--- config.mk ---
export PLATFORM = ihp-sg13g2
export DESIGN_NAME = pipe_hazard_ctrl
export DESIGN_NICKNAME = d
export VERILOG_FILES = /design/src/rtl/pipe_hazard_ctrl.sv
export SDC_FILE = /design/constraint.sdc
export NUM_CORES = 1
export LEC_CHECK = 0
export BUFFER_PORTS_ARGS = -buffer_cell sg13g2_buf_2
export CAP_MARGIN = 5
export CORE_MARGIN = 30
export CORE_UTILIZATION = 50
export DETAILED_ROUTE_END_ITERATION = 16
export PLACE_DENSITY_LB_ADDON = 0.25
export SYNTH_ARGS = -nofsm -noshare
export SYNTH_HDL_FRONTEND = slang
export SYNTH_SLANG_ARGS = --single-unit
--- constraint.sdc ---
create_clock -name clk -period 1.7 [get_ports clk]
set_input_delay 0.51 -clock clk [delete_from_list [all_inputs] [get_ports clk]]
set_output_delay 0.51 -clock clk [all_outputs]
set_load 0.05 [all_outputs]
--- src/rtl/pipe_hazard_ctrl.sv ---
// Pipeline sequencing controller: load-use, branch squash, memory freeze,
// halt/drain/resume, plus saturating stall and flush counters.
module pipe_hazard_ctrl (
  input  logic        clk,
  input  logic        reset,
  input  logic [4:0]  id_rs1,
  input  logic [4:0]  id_rs2,
  input  logic        id_use_rs1,
  input  logic        id_use_rs2,
  input  logic [4:0]  ex_rd,
  input  logic        ex_mem_read,
  input  logic        br_taken,
  input  logic        dmem_start,
  input  logic        dmem_done,
  input  logic        halt_req,
  input  logic        cnt_clr,
  output logic        pc_en,
  output logic        ifid_en,
  output logic        idex_en,
  output logic        exmem_en,
  output logic        memwb_en,
  output logic        ifid_flush,
  output logic        idex_flush,
  output logic        halted,
  output logic [31:0] stall_cycles,
  output logic [15:0] flush_count
);

  typedef enum logic [1:0] {
    S_RUN,
    S_DRAIN,
    S_HALT
  } state_t;

  localparam logic [2:0] DRAIN_LAST = 3'd3;

  state_t      r_state;
  logic        r_mem_wait;
  logic [2:0]  r_drain_cnt;
  logic        r_halted;
  logic [31:0] r_stall;
  logic [15:0] r_flush;

  logic w_rs1_hit;
  logic w_rs2_hit;
  logic w_load_use;
  logic w_freeze;
  logic w_active;
  logic w_stall_inc;
  logic w_flush_inc;

  // XZR (x31) is never a real destination, so it cannot hazard
  assign w_rs1_hit  = id_use_rs1 & (id_rs1 == ex_rd);
  assign w_rs2_hit  = id_use_rs2 & (id_rs2 == ex_rd);
  assign w_load_use = ex_mem_read & (ex_rd != 5'd31)
                    & (w_rs1_hit | w_rs2_hit);

  assign w_freeze = (dmem_start & ~dmem_done)
                  | (r_mem_wait & ~dmem_done);

  assign w_active    = (r_state != S_HALT);
  assign w_stall_inc = w_active
                     & (w_freeze | (~br_taken & w_load_use));
  assign w_flush_inc = w_active & ~w_freeze & br_taken;

  // Prioritised enable/flush generation
  always_comb begin
    pc_en      = 1'b0;
    ifid_en    = 1'b0;
    idex_en    = 1'b0;
    exmem_en   = 1'b0;
    memwb_en   = 1'b0;
    ifid_flush = 1'b0;
    idex_flush = 1'b0;
    if (!reset || r_state == S_HALT) begin
      pc_en = 1'b0;
    end else if (w_freeze) begin
      pc_en = 1'b0;
    end else if (br_taken) begin
      pc_en      = 1'b1;
      ifid_en    = 1'b1;
      idex_en    = 1'b1;
      exmem_en   = 1'b1;
      memwb_en   = 1'b1;
      ifid_flush = 1'b1;
      idex_flush = 1'b1;
    end else if (w_load_use) begin
      idex_en    = 1'b1;
      idex_flush = 1'b1;
      exmem_en   = 1'b1;
      memwb_en   = 1'b1;
    end else begin
      pc_en      = (r_state != S_DRAIN);
      ifid_en    = 1'b1;
      idex_en    = 1'b1;
      exmem_en   = 1'b1;
      memwb_en   = 1'b1;
      ifid_flush = (r_state == S_DRAIN);
    end
  end

  // Memory wait tracking and halt/drain/resume sequencing
  always_ff @(posedge clk or negedge reset) begin
    if (!reset) begin
      r_state     <= S_RUN;
      r_mem_wait  <= 1'b0;
      r_drain_cnt <= 3'd0;
      r_halted    <= 1'b0;
    end else begin
      if (dmem_done)
        r_mem_wait <= 1'b0;
      else if (dmem_start)
        r_mem_wait <= 1'b1;

      unique case (r_state)
        S_RUN: begin
          if (halt_req && !w_freeze) begin
            r_state     <= S_DRAIN;
            r_drain_cnt <= 3'd0;
          end
        end
        S_DRAIN: begin
          if (!halt_req) begin
            r_state     <= S_RUN;
            r_drain_cnt <= 3'd0;
          end else if (w_freeze) begin
            r_drain_cnt <= r_drain_cnt;
          end else if (br_taken || w_load_use) begin
            r_drain_cnt <= 3'd0;
          end else if (r_drain_cnt == DRAIN_LAST) begin
            r_state     <= S_HALT;
            r_drain_cnt <= 3'd0;
            r_halted    <= 1'b1;
          end else begin
            r_drain_cnt <= r_drain_cnt + 3'd1;
          end
        end
        S_HALT: begin
          if (!halt_req) begin
            r_state  <= S_RUN;
            r_halted <= 1'b0;
          end
        end
        default: begin
          r_state     <= S_RUN;
          r_drain_cnt <= 3'd0;
          r_halted    <= 1'b0;
        end
      endcase
    end
  end

  // Saturating performance counters; clear beats increment
  always_ff @(posedge clk or negedge reset) begin
    if (!reset) begin
      r_stall <= 32'd0;
      r_flush <= 16'd0;
    end else if (cnt_clr) begin
      r_stall <= 32'd0;
      r_flush <= 16'd0;
    end else begin
      if (w_stall_inc && r_stall != 32'hFFFF_FFFF)
        r_stall <= r_stall + 32'd1;
      if (w_flush_inc && r_flush != 16'hFFFF)
        r_flush <= r_flush + 16'd1;
    end
  end

  assign halted       = r_halted;
  assign stall_cycles = r_stall;
  assign flush_count  = r_flush;

endmodule

==> results of run 1 <==
per-stage QoR:
step                      TNS (ns)  instances
final                       -0.786        505
after global routing         -1.61        505
after CTS                   -0.656        502
after detailed placement     -5.69        491
after global placement       -4.15        491
after floorplan             -0.360        373
what timing repair did:
| item | in CTS | in global routing |
|---|---|---|
| resized for setup | 12 | 29 |
| endpoints found under the setup margin | 4 | 11 |
| hold endpoints to repair | 0 | 0 |
| setup buffers | 1 | 3 |
| pin swaps | 11 | 13 |
tightest hold or removal path, stage by stage (launching register included):
cell	delay [ns]
dfrbpq_1	0.18
nand2_1	0.04
o21ai_1	0.05
final timing paths:
kind | to
setup / recovery | idex_flush
hold / removal | halted$_DFFE_PN0P_
setup reg to reg | stall_cycles[3]$_DFFE_PN0P_
hold reg to reg | halted$_DFFE_PN0P_
max in group asynchronous | stall_cycles[9]$_DFFE_PN0P_
min in group asynchronous | r_state[1]$_DFFE_PN0P_
routing by layer:
metal | vias up | GRT usage (%) | routed length, um
Metal5 | - | 0 | 0
Metal4 | 0 | 0 | 385
Metal3 | 41 | 9.15 | 5510
Metal2 | 1281 | 14.9 | 6770
Metal1 | 1588 | - | -
layout make-up:
class / count / share of cell area, %
inverters: 21 / 1.53
multi-input cells: 277 / 39.4
flip-flops and latches: 55 / 35.5
repair buffers: 142 / 21.8
clock inverters: 1 / 0.0716
clock buffers: 9 / 1.72
placed cells by master, fill, tap and decap left out, types with 17 or more instances in the layout:
cell	instances
inv_1	21
nand3_1	24
nand4_1	23
buf_2	73
nor2_1	47
nor2b_1	27
nand2_1	17
dfrbpq_1	54
mux2_1	23
buf_1	46
power by group through the flow:
stage / logic, mW / clock network, mW / registers, mW
global route: 0.307 / 0.519 / 1.76
CTS: 0.240 / 0.480 / 1.76
floorplan: 0.115 / 0 / 1.80
detailed placement: 0.222 / 0 / 1.79
finish: 0.286 / 0.462 / 1.76
global placement: 0.216 / 0 / 1.79
cell families (layout without fill, tap and decap cells):
kind of cell,after synthesis,after routing,synth area share (%)
AND/OR/NAND/NOR,196,196,30.5
flip-flops,55,55,44.9
buffers and inverters,41,173,5.84
AO/OA/AOI/OAI,34,34,5.90
XOR/XNOR,24,24,5.81
multiplexers,23,23,6.96
sequential cells by signal, summed over array words and instances, names as in the netlist:
register,flops
flush_count,16
halted,1
r_drain_cnt,3
stall_cycles,32
r_state,2
r_mem_wait,1
==> run_results.csv, run 1 <==
group,metric,value,unit
run_status,status,"finished with violations",
run_status,violations,"negative setup slack",
yosys,yosysWarnings,1,
grt,track_usage,5.87,%
finish,drive_above_1_share,24.0,%
yosys,synth_area_leaders,"dfrbpq_1 (45%), mux2_1 (7.0%), nor2_1 (5.8%)",
yosys,yosysMostFrequentCell,"dfrbpq_1",
placed_design,portBuffers,80,
clock_tree,cts_tree,"done",
timing,fin_worst_skew,0.00618,ns
setup_path,worstPathRequired,1.19,ns
setup_path,slowest_stage,"o21ai_1",
yosys,mappedNetlistNets,398,
clock_tree,clk_pin_slew,0.05,ns
setup_path,crit_arrival,1.40,ns
hold_path,hold_depth,2,
clock_tree,cts_buffer_depth,2,
floorplanning,nWellTaps,0,
setup_path,critPathLaunch,"id_rs2[2]",
route,final_antenna_net_count,0,
timing,worstMarginPinSlew,0.263,ns
clock_tree,cts.htree.levels,3,
placed_design,gp_congestion,0.544,
finish,seqCellArea,2700,um2
setup_path,reg2reg_depth,7,
yosys,syn_inst,373,
grt,grt_overflow,0,
timing,max_freq,523,MHz
timing,finalMaxSlewViolations,0,
finish,fin_util,65.9,%
finish,fin_area,7600,um2
route,drc,0,
timing,worst_slack,-0.214,ns
timing,hold_viol,0,
power,power,2.51,mW
setup_path,r2r_slack,0.20,ns
finish,area_growth,26.8,%
yosys,netlist_area,5990,um2
setup_path,cp_cell_sequence,"buf_2, xor2_1, nor4_2, a22oi_1, o21ai_1, and2_2, buf_8",
power,seq_power_share,70.2,%
placed_design,dpl_cell_area,7020,um2
floorplanning,die_w,169,um
finish,multi_input_area,2990,um2
yosys,synth-seq-area-share,44.9,%
setup_path,critPathTopFamily,"compound AO/OA/AOI/OAI gates",
setup_path,startpoint_type,"primary input",
timing,fin_crit_sh,113,%
floorplanning,die_h,169,um
power,switching_share,16.6,%
placed_design,place_ws,-0.239,ns
clock_tree,root_buffer,"buf_4",
route,drtIter0Drc,189,
setup_path,setup.worst_path.end_class,"output pin",
yosys,synth_ff_type,"dfrbpq_1",
setup_path,crit_fanout,3,
clock_tree,cts-buffers-inserted,9,
timing,slew_headroom,89.5,%
finish,antennaDiodeCount,0,
power,ir_drop,3.75,mV
route,via_per_inst,5.76,
finish,fin_nets,531,
yosys,synthTopCellsByCount,"dfrbpq_1 (55), nor2_1 (48), nor2b_1 (28)",
power,power.leakage,294,nW
setup_path,cp_num_cells,7,
yosys,ys_types,31,
power,p_switching,0.417,mW
grt,grt_pass1_wl,19.3,mm
yosys,syn_area_per_cell,16.1,um2
floorplanning,rows,28,
yosys,synth-seq-cells,55,
job,maxCapViolCount,0,
timing,setup_violations,4,
timing,drv_fanout,0,
clock_tree,cts_hold_buf,0,
route,firstDrtPassIters,4,
yosys,yosysTopAreaCell,"dfrbpq_1",
power,comb_power_share,11.4,%
yosys,yosysTopAreaCellShare,44.9,%
floorplanning,core_area,11500,um2
power,p_int,2.10,mW
floorplanning,start_util,52.0,%
timing,final.min_clock_period,1.91,ns
grt,grt_pass1_vias,2950,
power,power_density,331,nW/um2
timing,grt_setup_unrepaired,"true",
floorplanning,die_area,28700,um2
setup_path,path_buf_inv,2,
setup_path,timing.rr.start,"stall_cycles[1]$_DFFE_PN0P_",
route,wl_per_cell,25.1,um
route,vias,2910,
setup_path,path_class,"in -> out",
finish,fill_cells,587,
hold_path,min-delay-start,"halted$_DFFE_PN0P_",
floorplanning,pin_count,81,
clock_tree,clkLatencyLatePin,0.24,ns
power,pwr-share-clk,18.4,%
hold_path,min_path_type,"reg -> reg",
grt,grt_antenna_before_repair,0,
grt,grt_max_degree,9,
clock_tree,clkSinkCount,55,
setup_path,max_stage_delay,0.17,ns
route,drt_wl_total,12.7,mm
timing,hold_slack,0.306,ns
placed_design,post-dp-hpwl,9.81,mm
No activity file was read; power rests on OpenSTA's default activity.
==> inputs of run 2 (changes only) <==
- CORE_UTILIZATION: 50 -> 55
- clock period: 1.7 -> 2.3 ns (I/O delays scaled with it)
==> run 2 against run 1 <==
  * Clock power fell by 27%
  * Routed wire length fell by 6.7%
  * The run now ends clean
  * Worst hold slack got worse by 0.0017 ns
==> run_results.csv, run 2 (synthesized netlist as in run 1, its figures left out) <==
group,metric,value,unit
run_status,status,"finished, final reports clean",
setup_path,max_stage_delay,0.16,ns
grt,grt_pass1_vias,2853,
placed_design,dpl_cell_area,6750,um2
timing,final.min_clock_period,2.25,ns
grt,grt_max_degree,9,
setup_path,path_class,"in -> out",
clock_tree,cts_buffer_depth,2,
route,vias,2805,
timing,worstMarginPinSlew,0.327,ns
power,pwr-share-clk,18.9,%
setup_path,startpoint_type,"primary input",
setup_path,worstPathRequired,1.61,ns
floorplanning,nWellTaps,0,
power,comb_power_share,8.5,%
timing,grt_setup_unrepaired,"true",
grt,grt_pass1_wl,18.2,mm
setup_path,cp_num_cells,7,
placed_design,gp_congestion,0.552,
power,switching_share,16.4,%
grt,track_usage,5.87,%
floorplanning,start_util,56.4,%
setup_path,reg2reg_depth,6,
clock_tree,cts-buffers-inserted,9,
setup_path,crit_fanout,3,
placed_design,dp_cells,467,
timing,hold_slack,0.304,ns
finish,fin_area,7000,um2
hold_path,hold_depth,2,
placed_design,post-dp-hpwl,9.60,mm
power,seq_power_share,72.6,%
timing,setup_tns,0,ns
timing,finalMaxSlewViolations,0,
floorplanning,die_area,27000,um2
timing,setup_violations,0,
timing,max_freq,445,MHz
finish,largest_register_ffs,32,
floorplanning,core_area,10600,um2
route,drt_wl_total,11.8,mm
floorplanning,die_h,164,um
route,drtIter0Drc,168,
timing,drv_fanout,0,
timing,fin_crit_sh,97.7,%
finish,drive_above_1_share,20.7,%
clock_tree,root_buffer,"buf_4",
finish,fin_util,65.8,%
power,power.leakage,258,nW
clock_tree,cts.htree.levels,3,
power,p_int,1.50,mW
hold_path,min_path_type,"reg -> reg",
route,final_antenna_net_count,0,
setup_path,critPathTopFamily,"compound AO/OA/AOI/OAI gates",
setup_path,slowest_stage,"o21ai_1",
grt,grt_antenna_before_repair,0,
route,wl_per_cell,24.7,um
clock_tree,clkLatencyLatePin,0.23,ns
power,power_density,257,nW/um2
route,via_per_inst,5.87,
grt,grt_overflow,0,
finish,mostFrequentLayoutCells,"buf_2 (76), dfrbpq_1 (55), nor2_1 (47)",
floorplanning,pin_count,81,
finish,fin_nets,504,
finish,fin_cells,478,
route,firstDrtPassIters,4,
job,maxCapViolCount,0,
placed_design,portBuffers,80,
finish,fill_cells,566,
setup_path,crit_arrival,1.56,ns
floorplanning,die_w,164,um
setup_path,path_buf_inv,2,
timing,slew_headroom,87.0,%
floorplanning,rows,27,
finish,antennaDiodeCount,0,
power,ir_drop,2.02,mV
route,drc,0,
clock_tree,cts_tree,"done",
setup_path,cp_cell_sequence,"buf_2, xor2_1, nor4_2, a22oi_1, o21ai_1, and2_1, buf_4",
clock_tree,clkSinkCount,55,
setup_path,setup.worst_path.end_class,"output pin",
finish,mostFrequentLayoutCell,"buf_2",
clock_tree,clk_pin_slew,0.05,ns
finish,area_growth,16.7,%
timing,fin_worst_skew,0.00417,ns
power,p_switching,0.294,mW
timing,hold_viol,0,
==> run 2: changes by cell type in the layout (fill, tap and decap cells not counted), moves of 2 or more <==
cell,delta
buf_2,+3
and2_2,-2
a21oi_2,-2
a21oi_1,+2
buf_8,-12
and2_1,+2
buf_16,-5
buf_1,-14
==> run 2: worst min-delay path, cell delays in order, from the launching register on <==
cell and delay (ns):
dfrbpq_1 0.18, nand2_1 0.04, o21ai_1 0.05
==> run 2: area by class of cell <==
class                   instances  area [um2]  share of cell area, %
flip-flops and latches         55        2690                   38.5
inverters                      21         114                   1.63
clock buffers                   9         131                   1.87
clock inverters                 1        5.44                 0.0778
repair buffers                115        1090                   15.6
multi-input cells             277        2960                   42.3
==> run 2: metrics by stage <==
stage / setup WS, ns / total power [mW]
2_1_floorplan: -0.00207 / 1.41
3_3_place_gp: 0.0347 / 1.46
3_5_place_dp: -0.0199 / 1.47
4_1_cts: 0.0284 / 1.80
5_1_grt: -0.0221 / 1.85
6_report: 0.0524 / 1.80
==> run 2: layer usage <==
| metal | up-vias | GRT usage [%] | wire length (um) |
|---|---|---|---|
| Metal1 | 1528 | - | - |
| Metal2 | 1222 | 14.7 | 6310 |
| Metal3 | 55 | 9.33 | 5250 |
| Metal4 | 0 | 0 | 257 |
| Metal5 | - | 0 | 0 |
==> run 2: repair_timing <==
| action | 4_1_cts | 5_1_grt |
|---|---|---|
| hold buffers | 0 | 0 |
| cloned | 0 | 0 |
| resized for setup | 1 | 8 |
| setup buffers | 0 | 1 |
| pin swaps | 0 | 10 |
| endpoints found under the setup margin | 1 | 2 |
==> run 2: path summary, 6_finish.rpt <==
path	startpoint	slack, ns	endpoint
worst max-delay path	ex_rd[4]	0.05	idex_flush
worst min-delay path	halted$_DFFE_PN0P_	0.30	halted$_DFFE_PN0P_
worst max register to register	stall_cycles[18]$_DFFE_PN0P_	0.73	stall_cycles[2]$_DFFE_PN0P_
worst min register to register	halted$_DFFE_PN0P_	0.30	halted$_DFFE_PN0P_
max in group asynchronous	reset	0.73	stall_cycles[26]$_DFFE_PN0P_
min in group asynchronous	reset	0.87	stall_cycles[9]$_DFFE_PN0P_
==> run 2: power by group through the flow <==
stage / combinational [mW] / sequential, mW / clock [mW]
detailed placement: 0.144 / 1.32 / 0
CTS: 0.144 / 1.30 / 0.353
floorplan: 0.0831 / 1.33 / 0
global route: 0.166 / 1.30 / 0.383
finish: 0.153 / 1.30 / 0.339
global placement: 0.139 / 1.32 / 0
